File: src/rtl/cpu_pkg.sv
// ============================================================================
// Module   : cpu_pkg
// Purpose  : Shared CPU-core types: stack op codes, M-/T-cycle types, T indices.
//            STACK_SEQ_RETI_EN makes op 4 (RETI) a legal stack op.
// Revision : 1.0 - initial release
// ============================================================================
`default_nettype none

package cpu_pkg;

  typedef enum logic [2:0] {
    OP_PUSH = 3'd0,
    OP_POP  = 3'd1,
    OP_RST  = 3'd2,
    OP_RET  = 3'd3,
    OP_RETI = 3'd4
  } stack_op_t;

  typedef enum logic [1:0] {
    MC_IDLE = 2'd0,
    MC_M2   = 2'd1,
    MC_M3   = 2'd2,
    MC_M4   = 2'd3
  } mcyc_t;

  typedef logic [1:0] tcyc_t;

  localparam tcyc_t T1 = 2'd0;
  localparam tcyc_t T2 = 2'd1;
  localparam tcyc_t T3 = 2'd2;
  localparam tcyc_t T4 = 2'd3;

  function automatic logic op_legal(input logic [2:0] op);
`ifdef STACK_SEQ_RETI_EN
    return op <= 3'd4;
`else
    return op <= 3'd3;
`endif
  endfunction

endpackage

`default_nettype wire

File: src/rtl/tcyc_counter.sv
// ============================================================================
// Module   : tcyc_counter
// Purpose  : T1..T4 state counter with run/clear and a T4 strobe.
// Revision : 1.0 - initial release
// ============================================================================
`default_nettype none

module tcyc_counter
  import cpu_pkg::*;
(
  input  logic  clk,
  input  logic  rst,
  input  logic  run,
  input  logic  clr,
  output tcyc_t t,
  output logic  t4
);

  tcyc_t t_q;
  tcyc_t t_d;

  always_comb begin
    t_d = t_q;
    if (clr) begin
      t_d = T1;
    end else if (run) begin
      t_d = t_q + 2'd1;
    end
  end

  always_ff @(posedge clk or posedge rst) begin
    if (rst) begin
      t_q <= T1;
    end else begin
      t_q <= t_d;
    end
  end

  assign t  = t_q;
  assign t4 = run && (t_q == T4);

endmodule

`default_nettype wire

File: src/rtl/stack_seq.sv
// ============================================================================
// Module   : stack_seq
// Purpose  : Stack micro-sequencer for PUSH/POP/RST/RET M-cycles after M1.
//            Define STACK_SEQ_RETI_EN to enable RETI (op 4) with ime_set.
// Revision : 1.0 - initial release
// ============================================================================
`default_nettype none

module stack_seq
  import cpu_pkg::*;
(
  input  logic        clk,
  input  logic        rst,
  input  logic        start,
  input  logic [2:0]  op,
  input  logic [15:0] src_val,
  input  logic [2:0]  rst_vec,
  input  logic [15:0] sp_in,
  input  logic [7:0]  din,
  output logic        busy,
  output logic [15:0] adr,
  output logic        mem_rd,
  output logic        mem_wr,
  output logic [7:0]  dout,
  output logic [15:0] sp_out,
  output logic        sp_we,
  output logic [15:0] res_val,
  output logic        res_we,
  output logic        res_pc,
  output logic        ime_set,
  output logic        done
);

  mcyc_t       state_q, state_d;
  stack_op_t   op_q, op_d;
  logic [15:0] src_q, src_d;
  logic [2:0]  vec_q, vec_d;
  logic [15:0] sp_q, sp_d;
  logic [7:0]  lo_q, lo_d;
  logic [7:0]  hi_q, hi_d;

  tcyc_t t;
  logic  t4;
  logic  push_like;
  logic  final_t4;
  logic  in_write;

  tcyc_counter u_tcyc (
    .clk (clk),
    .rst (rst),
    .run (busy),
    .clr (!busy),
    .t   (t),
    .t4  (t4)
  );

  assign busy      = (state_q != MC_IDLE);
  assign push_like = (op_q == OP_PUSH) || (op_q == OP_RST);
  assign final_t4  = t4 && (state_q == ((op_q == OP_POP) ? MC_M3 : MC_M4));
  assign in_write  = push_like && ((state_q == MC_M3) || (state_q == MC_M4));

  always_comb begin
    state_d = state_q;
    op_d    = op_q;
    src_d   = src_q;
    vec_d   = vec_q;
    sp_d    = sp_q;
    lo_d    = lo_q;
    hi_d    = hi_q;
    adr     = 16'h0000;
    mem_rd  = 1'b0;
    mem_wr  = 1'b0;
    dout    = 8'h00;
    sp_out  = 16'h0000;
    sp_we   = 1'b0;
    res_val = 16'h0000;
    res_we  = 1'b0;
    res_pc  = 1'b0;
    ime_set = 1'b0;
    done    = 1'b0;

    if (state_q == MC_IDLE) begin
      if (start && op_legal(op)) begin
        state_d = MC_M2;
        op_d    = stack_op_t'(op);
        src_d   = src_val;
        vec_d   = rst_vec;
      end
    end else begin
      // SP is live at T1 (consumer just wrote it back); held for T2..T4
      if (t == T1) begin
        sp_d = sp_in;
        adr  = sp_in;
      end else begin
        adr  = sp_q;
      end

      if (in_write) begin
        mem_wr = (t == T2) || (t == T3);
        if (t != T1) begin
          dout = (state_q == MC_M3) ? src_q[15:8] : src_q[7:0];
        end
      end

      if (!push_like && (state_q != MC_M4)) begin
        mem_rd = (t != T4);
        if (t == T3) begin
          if (state_q == MC_M2) begin
            lo_d = din;
          end else begin
            hi_d = din;
          end
        end
      end

      if (t4 && (state_q != MC_M4)) begin
        sp_we  = 1'b1;
        sp_out = push_like ? (sp_q - 16'd1) : (sp_q + 16'd1);
      end

      if (final_t4) begin
        done    = 1'b1;
        state_d = MC_IDLE;
        if (op_q != OP_PUSH) begin
          res_we  = 1'b1;
          res_pc  = (op_q != OP_POP);
          res_val = (op_q == OP_RST) ? {10'b0, vec_q, 3'b000} : {hi_q, lo_q};
        end
`ifdef STACK_SEQ_RETI_EN
        ime_set = (op_q == OP_RETI);
`else
        ime_set = 1'b0;
`endif
      end else if (t4) begin
        state_d = (state_q == MC_M2) ? MC_M3 : MC_M4;
      end
    end
  end

  always_ff @(posedge clk or posedge rst) begin
    if (rst) begin
      state_q <= MC_IDLE;
      op_q    <= OP_PUSH;
      src_q   <= 16'h0000;
      vec_q   <= 3'd0;
      sp_q    <= 16'h0000;
      lo_q    <= 8'h00;
      hi_q    <= 8'h00;
    end else begin
      state_q <= state_d;
      op_q    <= op_d;
      src_q   <= src_d;
      vec_q   <= vec_d;
      sp_q    <= sp_d;
      lo_q    <= lo_d;
      hi_q    <= hi_d;
    end
  end

endmodule

`default_nettype wire

File: config.mk
export PLATFORM = asap7
export DESIGN_NAME = stack_seq
export DESIGN_NICKNAME = d
export VERILOG_FILES = /design/src/rtl/cpu_pkg.sv /design/src/rtl/tcyc_counter.sv /design/src/rtl/stack_seq.sv
export SDC_FILE = /design/constraint.sdc
export NUM_CORES = 1
export LEC_CHECK = 0
export ABC_AREA = 1
export BUFFER_PORTS_ARGS = -buffer_cell BUFx3_ASAP7_75t_R
export CELL_PAD_IN_SITES_DETAIL_PLACEMENT = 0
export CELL_PAD_IN_SITES_GLOBAL_PLACEMENT = 1
export CORE_MARGIN = 1
export CORE_UTILIZATION = 43
export CORNER = TC
export CTS_CLUSTER_DIAMETER = 15
export DETAILED_ROUTE_END_ITERATION = 12
export GPL_ROUTABILITY_DRIVEN = 1
export PLACE_DENSITY_LB_ADDON = 0.1
export SETUP_SLACK_MARGIN = 50.0
export SKIP_LAST_GASP = 1
export SYNTH_ARGS = -nofsm -noshare
export SYNTH_HDL_FRONTEND = slang
export SYNTH_SLANG_ARGS = --single-unit
File: constraint.sdc
# times in ps, capacitances in fF
create_clock -name clk -period 460 [get_ports clk]
set_input_delay 46 -clock clk [delete_from_list [all_inputs] [get_ports clk]]
set_output_delay 46 -clock clk [all_outputs]
set_load 1 [all_outputs]
Word-level counts from Yosys, hierarchy flattened
Index checks and enable logic that the tools add are counted. W data, S select, Z words.

Flip-flop bits (word level): 58. Logic and storage cells: 82.

$add $sub $neg: 3. $lt $le $gt $ge: 1. Eq/ne operators: 13. Multiplexer cells: 34. Bitwise gates (word level): 2. Reductions and logical operators: 21.

Operator list (number): $mux W16 (9); $mux W8 (4); $add A16 B1 Y16 const B (1); $mux W1 (16); $sub A16 B1 Y16 const B (1); $mux W2 (5); $eq A2 B2 Y1 const B (4); $reduce_and A4 Y1 (2); $logic_and A1 B1 Y1 (6); $reduce_bool A3 Y1 (2); $eq A2 B1 Y1 const B (2); $logic_not A2 Y1 (2); $ne A2 B2 Y1 const B (2); $reduce_and A2 Y1 (2); $reduce_bool A2 Y1 (2); $eq A3 B1 Y1 const B (1); $eq A3 B2 Y1 const B (1); $le A3 B2 Y1 const B (1); $logic_not A3 Y1 (1); $logic_or A1 B1 Y1 (3); $ne A3 B1 Y1 const B (1); $add A2 B1 Y2 const B (1); $eq A2 B2 Y1 (1); $ne A2 B1 Y1 const B (1); other kinds (2) (3).

Logic depth before layout (Yosys ltp)
Gate-level depths: netlist (run 1).

Depth after elaboration: 6. Depth in mapped cells: 12. Depth with buffers taken out: 10.

Cells and area by module
A second synthesis (run 1) with hierarchy kept.

Cell total of the unflattened synthesis: 485. Area, all modules: 61.980 um^2.

By module, submodules not included: stack_seq (times used 1, cells an instance 470, area each 60.084 um^2); tcyc_counter (times used 1, cells an instance 15, area each 1.895 um^2).

Least setup slack after synthesis (run 1)
Ideal clock, no wire load.

Kind: register to output. From: register op_q[0]. To: output port sp_out[6]. Arrival time: 320.7 ps. Data required time: 414.0 ps. Setup slack: 93.3 ps. Stages on the path, launching flop included: 13. Path buffers: 2. Cells stage by stage: DFFASRHQNx1 > NAND2x2 > BUFx6f > BUFx6f > INVx2 > FAx1 > INVx1 > NAND2x2 > NOR2x1 > NAND2x1 > NAND2x1 > AOI21x1 > OA21x2.

Longest elaborated chain between the ends: 5. Elaborated cells on any way between the ends: 6. Those cells by class: 1 x eq/ne; 3 x mux; 2 x reduce/logical.

RTL lines: start: declaration (line stack_seq.sv:35) `stack_op_t op_q, op_d;`; start signal: assignment (line stack_seq.sv:151) `op_q <= op_d;`; $eq A3 B2 Y1 / $logic_not A3 Y1 (equally long branches) (line stack_seq.sv:58) `assign push_like = (op_q == OP_PUSH) || (op_q == OP_RST);`; $logic_or A1 B1 Y1 (*) (line stack_seq.sv:58); $mux W16 (*) (line stack_seq.sv:118) `sp_out = push_like ? (sp_q - 16'd1) : (sp_q + 16'd1);`; $mux W16 (*) (line stack_seq.sv:116) `if (t4 && (state_q != MC_M4)) begin`; $mux W16 (*) (line stack_seq.sv:82) `if (state_q == MC_IDLE) begin`; end: declaration (line stack_seq.sv:25) `output logic [15:0] sp_out,`.

Every way passes the cells marked *; elsewhere a longest branch is shown, timed or not.

Worst setup path after layout (run 1)
From: register op_q[2]. To: output port sp_out[14].

Same word-level chain as after synthesis.

==> summary.md, run 1 <==
| Metric | Value |
|---|---|
| Hold path startpoint | `rst_vec[1]` |
| M3 routed WL | `697 um` |
| Total power | `1.58 mW` |
| Nets | `738` |
| Vias | `4874` |
| Yosys reg bits | `58` |
| PwrDens | `19300 nW/um2` |
| CTS tree | `built` |
| First DRT Iteration DRCs | `69` |
| Tot GR Track Use | `0.0857` |
| Tightest Pin Transition | `258 ps` |
| Total negative setup slack | `0 ps` |
| Root buffer cell | `BUFx4` |
| First-pass GRT wire length | `2160 um` |
| Setup CP Type | `register to output pin` |
| Worst path max stage delay | `71 ps` |
| Max-slew violation count | `0` |
| Worst reg-to-reg path cell count | `7` |
| Status | `finished, final reports clean` |
| Die area | `196 um2` |
| Post-route non-filler standard cell count | `779` |
| Req. time, crit path | `414 ps` |
| Final wirelength | `1370 um` |
| Fmax | `2430 MHz` |
| Worst Hold Endpoint | `vec_q[1]$_DFFE_PP0P_` |
| M2 WL | `501 um` |
| Crit. End Element | `output pin` |
| Gate Count Post-Synth | `482` |
| Drt pass-1 iters | `4` |
| Buffers on Ports | `111` |
| RR Endpoint | `src_q[6]$_DFFE_PP0P_` |
| Clock Latency Late Sink | `60 ps` |
| Core area | `142 um2` |
| Synth Warn # | `1` |
| Crit-path slowest cell | `DFFASRHQNx1` |
| Share of Yosys cell area claimed by the top area cell type | `0.355` |
| Vias per Instance | `6.26` |
| Clock Skews | `3.41 ps` |
| Reg clk slew, reported paths | `20 ps` |
| Finish-stage setup viols | `0` |
| FP Rows | `44` |
| Unrepaired setup endpoints after global routing | `yes` |
| Placed Instances | `722` |
| DRC viols | `0` |
| Final HPWL from detailed placement | `1040 um` |
| Die Y-Extent | `14.0 um` |
| Mapped cell area | `62.0 um2` |
| Worst Setup SP | `op_q[2]$_DFFE_PP0P_` |
| Fin crit period | `412 ps` |
| Routability Congestion | `0.566` |
| Post-synth top cells | `83 x AO21x1, 81 x NOR2x1, 58 x DFFASRHQNx1, 46 x INVx1, 41 x OA21x2` |
| Initial Util | `0.437` |
| Hold/Removal Path Class | `input pin to register` |
| Synth area leader | `DFFASRHQNx1` |
| Post-route clock period utilization | `0.896` |
| M4 WL | `96 um` |
| P&R area growth vs syn | `31.9%` |
| Mean routed wirelength per cell | `1.75 um` |
| P_leak | `62.6 nW` |
| Hold path depth | `2` |
| CTS Buffer Depth | `2` |
| Die extent in x | `14.0 um` |
| Max cap viols | `0` |
| Crit path cell chain | `NAND2x2 > BUFx6f > BUFx12f > XOR2x2 > NAND2x2 > OAI21x1 > AOI21x1 > INVx2 > OAI21x1 > AOI21x1 > BUFx3` |
| Worst EP arrival | `366 ps` |
| Vias in the first global route | `4679` |
| VDD IR max | `4280 uV` |
| H-tree lvl count | `3` |
| GRT overflow | `0` |
| Largest net degree at the start of global routing | `59` |
| Reg2reg start | `state_q[0]$_DFFE_PP0P_` |
| CTS Buf Count | `9` |
| Startpoint types | `register` |
| CTS sink cnt | `58` |
| FFs w/ async S/R, synth | `1.00` |
| Headroom to the max-slew limit | `0.193` |
| Io pins | `113` |
| R2r setup slk | `115 ps` |
| CP Max Fanout | `6` |
| Final Hold Fails | `0` |
| Most frequent cell after synthesis | `AO21x1` |
| Antenna diodes | `0` |
| Post-route ant nets | `0` |
| Share of cells above drive strength 1 | `0.430` |
| Syn avg cell area | `0.129 um2` |
| Area contributors post-synth | `DFFASRHQNx1 35%, AO21x1 12%, NOR2x1 11%` |
| Post-synthesis cell type count | `29` |
| Commonest register cell after synthesis | `DFFASRHQNx1` |
| Register area share after synthesis | `0.355` |
## how the worst max path moves through the flow
stage	to	cells past startpoint
6_report	sp_out[14]	11
2_1_floorplan	sp_out[6]	12
5_1_grt	sp_out[6]	12
3_5_place_dp	sp_out[12]	9
4_1_cts	sp_out[12]	10
3_3_place_gp	sp_out[14]	10
## report_power, final
part | total, mW | switching (mW) | internal [mW]
clock | 0.119 | 0.0524 | 0.0667
combinational | 1.15 | 0.586 | 0.560
sequential | 0.315 | 0.0625 | 0.253
## cell families after synthesis
logic type               Yosys count  share of synthesized area
AND/OR/NAND/NOR                  155                      0.233
flip-flops                        58                      0.355
buffers and inverters             72                     0.0722
XOR/XNOR                          26                     0.0672
adder cells (fa/ha/maj)            1                    0.00329
AO/OA/AOI/OAI                    168                      0.268
other                              2                    0.00141
## routing by layer
metal	share of wire	global-route usage	vias to the layer above
M7	0	0	-
M6	0	0	0
M5	0.052	0.0350	0
M4	0.070	0.0319	80
M3	0.51	0.172	243
M2	0.37	0.180	2637
M1	-	-	1914
## placed cells by master (no fill, tap or decap), types with 2 or more instances in the layout
| cell | instances |
|---|---|
| NAND3x1 | 8 |
| OAI21x1 | 22 |
| OAI22x1 | 2 |
| DFFASRHQNx1 | 58 |
| INVx3 | 2 |
| NAND2x1 | 15 |
| OR3x1 | 4 |
| INVx1 | 43 |
| BUFx3 | 135 |
| BUFx4 | 9 |
| BUFx8 | 3 |
| OA21x2 | 41 |
| NOR2x2 | 7 |
| BUFx2 | 18 |
| OA211x2 | 2 |
| AND2x2 | 27 |
| NOR2x1 | 75 |
| AND3x1 | 5 |
| AO21x1 | 83 |
| XOR2x2 | 26 |
| NAND2x2 | 13 |
| INVx2 | 5 |
| AOI21x1 | 18 |
| BUFx6f | 5 |
| TIEHIx1 | 58 |
## worst max-delay path, delay by kind of cell (launching register included)
| family | cells | cell delay, ps |
|---|---|---|
| simple gates | 2 | 56 |
| compound gates | 4 | 67 |
| xor+xnor | 1 | 35 |
| buf+inv | 4 | 75 |
| flops | 1 | 71 |
## final cells by class
class / count / area (um2)
clock buffers: 13 / 1.65
clock inverters: 1 / 0.0875
fillers: 818 / 60.0
inverters: 50 / 2.32
multi-input cells: 350 / 36.4
flip-flops and latches: 58 / 22.0
well taps: 88 / 2.57
tie cells: 59 / 2.58
repair buffers: 160 / 14.2
## stage by stage
stage               hold slack (ps)  cell area, um2  setup slack, ps   util
finish                         3.81            81.8             48.0  0.577
CTS                           0.788            79.1             42.3  0.558
floorplan                      53.9            64.5             93.3      -
global route                0.00162            81.8             29.7  0.577
global placement               69.2            75.1             65.2  0.530
detailed placement             69.5            75.1             59.6  0.530
## sequential cells by signal, indices dropped and copies added, names as in the netlist
| signal | cells |
|---|---|
| sp_q | 16 |
| src_q | 16 |
| lo_q | 8 |
| vec_q | 3 |
| state_q | 2 |
| op_q | 3 |
| u_tcyc.t | 2 |
| hi_q | 8 |
## repair_timing
| item | 4_1_cts | 5_1_grt |
|---|---|---|
| setup endpoints to repair | 27 | 11 |
| gates cloned | 0 | 2 |
| hold endpoints to repair | 0 | 20 |
| gates resized for setup | 17 | 12 |
| pin swaps | 20 | 28 |
| hold buffers | 0 | 18 |
| setup buffers | 15 | 8 |
No activity file was read; power rests on OpenSTA's default activity.
==> run 2, diff against run 1 <==
--- a/config.mk
+++ b/config.mk
@@ -9,7 +9,7 @@
 export BUFFER_PORTS_ARGS = -buffer_cell BUFx3_ASAP7_75t_R
 export CELL_PAD_IN_SITES_DETAIL_PLACEMENT = 0
 export CELL_PAD_IN_SITES_GLOBAL_PLACEMENT = 1
-export CORE_MARGIN = 1
+export CORE_MARGIN = 1.5
 export CORE_UTILIZATION = 43
 export CORNER = TC
 export CTS_CLUSTER_DIAMETER = 15
==> run 2 against run 1 <==
Compared with the run above: clock power up 4%; die area up 15%; global-route usage down 0.94 points; count of clock-buffer cells in the layout up 1; total power down 2.4%; critical path depth unchanged; sequential power up 1%; combinational power down 4%; hold slack worse by 0.17 ps; flip-flop and latch count unchanged.
==> summary.md, run 2 (same netlist as run 1, synthesis figures left out) <==
| Metric | Value |
|---|---|
| Routability Congestion | `0.541 (-4.4%)` |
| Max-slew violation count | `0 (unchanged)` |
| Post-route clock period utilization | `0.898 (+0.00213)` |
| Commonest cells after routing, fill and taps aside | `127 x BUFx3, 83 x AO21x1, 80 x NOR2x1` |
| Nets | `731 (-0.95%)` |
| Final HPWL from detailed placement | `1100 um (+6.3%)` |
| Post-route ant nets | `0 (unchanged)` |
| Initial Util | `0.435 (-0.00197)` |
| Vias | `4814 (-1.2%)` |
| RR Endpoint | `vec_q[2]$_DFFE_PP0P_` |
| M4 WL | `106 um (+10%)` |
| PwrDens | `19100 nW/um2 (-1.2%)` |
| FP Rows | `44 (unchanged)` |
| Final Hold Fails | `0 (unchanged)` |
| P&R area growth vs syn | `30.3%` |
| Clock Skews | `2.71 ps (-0.703 ps)` |
| Hold/Removal Path Class | `input pin to register` |
| Tot GR Track Use | `0.0764 (-0.00937)` |
| Worst EP arrival | `367 ps (about the same)` |
| Startpoint types | `register` |
| VDD IR max | `3860 uV (-9.9%)` |
| Post-Layout Inst Area | `80.8 um2 (-1.2%)` |
| CP Max Fanout | `5 (-1)` |
| Req. time, crit path | `414 ps (about the same)` |
| Util after Layout | `0.567 (-0.00977)` |
| Die area | `225 um2 (+15%)` |
| CTS Buf Count | `9 (unchanged)` |
| Hold path depth | `2 (unchanged)` |
| Mean routed wirelength per cell | `1.84 um (+4.8%)` |
| H-tree lvl count | `3 (unchanged)` |
| Die Y-Extent | `15.0 um (+7.1%)` |
| GRT overflow | `0 (unchanged)` |
| First-pass GRT wire length | `2240 um (+3.7%)` |
| M2 WL | `533 um (+6.4%)` |
| M3 routed WL | `701 um (+0.57%)` |
| First DRT Iteration DRCs | `62 (-10%)` |
| Fmax | `2420 MHz (-0.24%)` |
| Setup CP Type | `register to output pin` |
| Fillers | `854 (+4.4%)` |
| R2r setup slk | `101 ps (-14 ps)` |
| Reg clk slew, reported paths | `20 ps (about the same)` |
| Total negative setup slack | `0 ps (unchanged)` |
| Io pins | `113 (unchanged)` |
| CTS tree | `built` |
| Vias in the first global route | `4516 (-3.5%)` |
| Unrepaired setup endpoints after global routing | `yes` |
| P_leak | `61.4 nW (-1.9%)` |
| Fin crit period | `413 ps (+0.978 ps)` |
| Share of cells above drive strength 1 | `0.415 (-0.0152)` |
| Status | `finished, final reports clean` |
| Top Registers | `sp_q: 16 flops, src_q: 16 flops` |
| DRC viols | `0 (unchanged)` |
| Antenna diodes | `0 (unchanged)` |
| Final wirelength | `1420 um (+4.0%)` |
| Reg2reg start | `state_q[1]$_DFFE_PP0P_` |
| Clock Latency Late Sink | `60 ps (about the same)` |
| CTS sink cnt | `58 (unchanged)` |
| Crit. End Element | `output pin` |
| Hold path startpoint | `din[7]` |
| Fin Hold WS | `3.64 ps (-0.170 ps)` |
| Placed Area | `75.1 um2 (about the same)` |
| Headroom to the max-slew limit | `0.196 (+0.00322)` |
| Worst reg-to-reg path cell count | `7 (unchanged)` |
| Max cap viols | `0 (unchanged)` |
| Largest net degree at the start of global routing | `59 (unchanged)` |
| CTS Buffer Depth | `2 (unchanged)` |
| Vias per Instance | `6.23 (-0.46%)` |
| Core area | `142 um2 (+0.45%)` |
| Die extent in x | `15.0 um (+7.1%)` |
| Tightest Pin Transition | `257 ps (-1.03 ps)` |
| Commonest non-fill, non-tap cell in the layout | `BUFx3` |
| Drt pass-1 iters | `4 (unchanged)` |
| Worst Hold Endpoint | `lo_q[7]$_DFFE_PP0P_` |
| Buffers on Ports | `111 (unchanged)` |
| Root buffer cell | `BUFx4` |
| Finish-stage setup viols | `0 (unchanged)` |
==> run 2: cell types whose count changed in the layout (fill, tap and decap cells not counted), sizes merged <==
cell / delta
BUF: -6
==> run 2: final cells by class <==
cell class / count / area [um2] / area share
Sequential cell: 58 / 22.0 / 0.272
Timing Repair Buffer: 153 / 13.5 / 0.167
Tap cell: 88 / 2.57 / 0.0318
Tie cell: 59 / 2.58 / 0.0319
Clock inverter: 1 / 0.0729 / 0.000902
Inverter: 50 / 2.32 / 0.0287
Clock buffer: 14 / 1.79 / 0.0222
Multi-Input combinational cell: 350 / 36.0 / 0.445
==> run 2: metal layers <==
metal	GRT usage	part of all wire	vias to the layer above
M2	0.156	0.38	2604
M3	0.156	0.49	228
M4	0.0296	0.075	81
M7	0	0	-
M5	0.0318	0.055	0
M1	-	-	1901
M6	0	0	0
==> run 2: what timing repair did <==
item                                    4_1_cts  5_1_grt
endpoints found under the hold margin         0       21
resized for setup                            11        8
cloned                                        2        0
pin swaps                                    11       17
setup buffers                                 6        8
hold buffers                                  0       21
endpoints found under the setup margin       27       11
==> run 2: metrics by stage <==
| step | worst slack, ps | std cells | power [mW] |
|---|---|---|---|
| 2_1_floorplan | 93.3 | 539 | 1.17 |
| 6_report | 47.1 | 773 | 1.54 |
| 3_5_place_dp | 71.0 | 721 | 1.34 |
| 5_1_grt | 31.9 | 773 | 1.61 |
| 3_3_place_gp | 75.5 | 721 | 1.33 |
| 4_1_cts | 40.1 | 744 | 1.50 |
==> run 2: critical path: stages, from the launching register on <==
cell and delay, ps:
DFFASRHQNx1 70, NAND2x2 34, BUFx6f 27, BUFx6f 17, XOR2x2 30, NAND2x2 18
NOR2x1 15, NAND2x1 23, NAND2x1 16, AOI21x1 13, OA21x2 23, BUFx3 16
==> run 2: worst max path at each step <==
stage	slack (ps)	startpoint	endpoint
after floorplan	93	op_q[0]$_DFFE_PP0P_	sp_out[6]
after global placement	75	op_q[0]$_DFFE_PP0P_	sp_out[15]
after detailed placement	71	op_q[0]$_DFFE_PP0P_	sp_out[6]
after CTS	40	op_q[2]$_DFFE_PP0P_	sp_out[6]
after global routing	32	op_q[2]$_DFFE_PP0P_	sp_out[6]
final	47	op_q[2]$_DFFE_PP0P_	sp_out[6]
==> run 2: where the power goes <==
part	leakage [nW]	switching (mW)	total, mW	internal (mW)
combinational	49.1	0.563	1.10	0.536
clock	2.34	0.0524	0.124	0.0719
sequential	9.90	0.0663	0.319	0.253
==> run 3, diff against run 2 <==
==> constraint.sdc (replaced) <==
# times in ps, capacitances in fF
create_clock -name clk -period 460 [get_ports clk]
set_input_delay 23 -clock clk [delete_from_list [all_inputs] [get_ports clk]]
set_output_delay 23 -clock clk [all_outputs]
set_load 1 [all_outputs]
==> run 3 against run 2 <==
Compared with the run above: via count up 1.1%; flip-flop and latch count unchanged; clock power about the same; fmax up 4.2%; worst setup slack better by 17 ps; global-route usage up 0.099 points; hold slack worse by 0.36 ps; critical endpoint is now sp_out[13].
==> summary.md, run 3 (same netlist as run 1, synthesis figures left out) <==
| Metric | Value |
|---|---|
| Status | `finished, final reports clean` |
| VDD IR max | `3700 uV (-4.2%)` |
| Commonest non-fill, non-tap cell in the layout | `BUFx3` |
| First-pass GRT wire length | `2310 um (+2.9%)` |
| Routability Congestion | `0.536 (-0.96%)` |
| Initial Util | `0.435 (unchanged)` |
| M3 routed WL | `721 um (+2.9%)` |
| Post-route ant nets | `0 (unchanged)` |
| P_leak | `62.6 nW (+2.0%)` |
| Commonest cells after routing, fill and taps aside | `119 x BUFx3, 83 x AO21x1, 80 x NOR2x1` |
| Tot GR Track Use | `0.0774 (+0.000990)` |
| Final Hold Fails | `0 (unchanged)` |
| FP Rows | `44 (unchanged)` |
| Clock Latency Late Sink | `61 ps (about the same)` |
| Nets | `769 (+5.2%)` |
| Vias | `4869 (+1.1%)` |
| Root buffer cell | `BUFx4` |
| Headroom to the max-slew limit | `0.197 (+0.00102)` |
| Buffers on Ports | `111 (unchanged)` |
| Die Y-Extent | `15.0 um (unchanged)` |
| First DRT Iteration DRCs | `58 (-6.5%)` |
| Share of cells above drive strength 1 | `0.439 (+0.0246)` |
| H-tree lvl count | `3 (unchanged)` |
| Vias per Instance | `6.00 (-3.7%)` |
| Startpoint types | `register` |
| Tightest Pin Transition | `257 ps (-0.327 ps)` |
| Finish-stage setup viols | `0 (unchanged)` |
| Unrepaired setup endpoints after global routing | `no` |
| CTS Buf Count | `9 (unchanged)` |
| Placed Instances | `721 (unchanged)` |
| CTS sink cnt | `58 (unchanged)` |
| DRC viols | `0 (unchanged)` |
| M4 WL | `90 um (-15%)` |
| Die area | `225 um2 (unchanged)` |
| Reg clk slew, reported paths | `20 ps (about the same)` |
| CTS Buffer Depth | `2 (unchanged)` |
| Clock Skews | `3.35 ps (+0.643 ps)` |
| Antenna diodes | `0 (unchanged)` |
| Mean routed wirelength per cell | `1.76 um (-4.1%)` |
| Worst EP arrival | `373 ps (+6 ps)` |
| Post-place setup slack | `93.2 ps (+22.2 ps)` |
| Fillers | `855 (+0.12%)` |
| Final WS setup | `63.7 ps (+16.7 ps)` |
| CP Max Fanout | `29 (+24)` |
| Total power | `1.48 mW (-3.9%)` |
| Total negative setup slack | `0 ps (unchanged)` |
| Max cap viols | `0 (unchanged)` |
| Core area | `142 um2 (unchanged)` |
| Final wirelength | `1430 um (+0.70%)` |
| Io pins | `113 (unchanged)` |
| Post-route clock period utilization | `0.861 (-0.0362)` |
| Drt pass-1 iters | `3 (-1)` |
| Largest net degree at the start of global routing | `59 (unchanged)` |
| M2 WL | `546 um (+2.4%)` |
| Fin crit period | `396 ps (-16.7 ps)` |
| Max-slew violation count | `0 (unchanged)` |
| Fmax | `2520 MHz (+4.2%)` |
| P&R area growth vs syn | `33.4%` |
| Req. time, crit path | `437 ps (+23 ps)` |
| Final HPWL from detailed placement | `1100 um (-0.24%)` |
| Crit. End Element | `output pin` |
| Post-route non-filler standard cell count | `812 (+5.0%)` |
| Top Registers | `sp_q: 16 flops, src_q: 16 flops` |
| PwrDens | `17900 nW/um2 (-6.1%)` |
| Setup CP Type | `register to output pin` |
| GRT overflow | `0 (unchanged)` |
| Hold/Removal Path Class | `input pin to register` |
| Die extent in x | `15.0 um (unchanged)` |
| CTS tree | `built` |
| Vias in the first global route | `4831 (+7.0%)` |
run 3: power breakdown:
group          switching (mW)  internal, mW
Sequential             0.0647         0.253
Clock                  0.0561        0.0652
Combinational           0.546         0.497
Total                   0.667         0.815
run 3: path summary, 6_finish.rpt:
path,from,to,slack [ps],cells past startpoint
setup / recovery,op_q[0]$_DFFE_PP0P_,sp_out[13],64,10
hold / removal,sp_in[9],sp_q[9]$_DFFE_PP0N_,3,3
setup reg to reg,state_q[0]$_DFFE_PP0P_,vec_q[1]$_DFFE_PP0P_,115,7
hold reg to reg,state_q[0]$_DFFE_PP0P_,state_q[0]$_DFFE_PP0P_,73,1
max in group asynchronous,rst,sp_q[5]$_DFFE_PP0N_,392,2
min in group asynchronous,rst,hi_q[3]$_DFFE_PP0P_,21,2
run 3: cell type report:
| class | count | area, um2 | area share |
|---|---|---|---|
| Sequential cell | 58 | 22.0 | 0.266 |
| Multi-Input combinational cell | 350 | 35.7 | 0.431 |
| Tie cell | 59 | 2.58 | 0.0312 |
| Clock inverter | 3 | 0.233 | 0.00282 |
| Inverter | 50 | 2.30 | 0.0278 |
| Timing Repair Buffer | 191 | 15.8 | 0.191 |
| Tap cell | 88 | 2.57 | 0.0310 |
| Clock buffer | 13 | 1.57 | 0.0190 |
run 3: stage by stage:
stage          area [um2]   util  hold WS (ps)
4_1_cts              81.8  0.574         0.123
3_3_place_gp         75.1  0.527          46.1
5_1_grt              82.7  0.581          1.41
2_1_floorplan        64.5      -          30.9
6_report             82.7  0.581          3.28
3_5_place_dp         75.1  0.527          46.4
run 3: layer usage:
metal	vias up	global-route usage	part of all wire
M1	1978	-	-
M2	2607	0.161	0.38
M3	209	0.161	0.50
M4	75	0.0251	0.063
M5	0	0.0289	0.050
M6	0	0	0
M7	-	0	0
run 3: worst max-delay path: stages (launching register included):
cell and delay (ps):
DFFASRHQNx1 70, NAND2x2 20, BUFx10 34, XOR2x2 50
NOR2x1 20, NAND2x1 18, NOR2x1 16, NAND2x1 20
AO21x1 24, AOI21x1 10, BUFx3 21
run 3: timing repair:
item | 4_1_cts | 5_1_grt
pin swaps | 1 | 2
hold buffers | 65 | 6
endpoints found under the hold margin | 44 | 6
gates resized for setup | 0 | 7
setup buffers | 2 | 2
setup endpoints to repair | 9 | 24
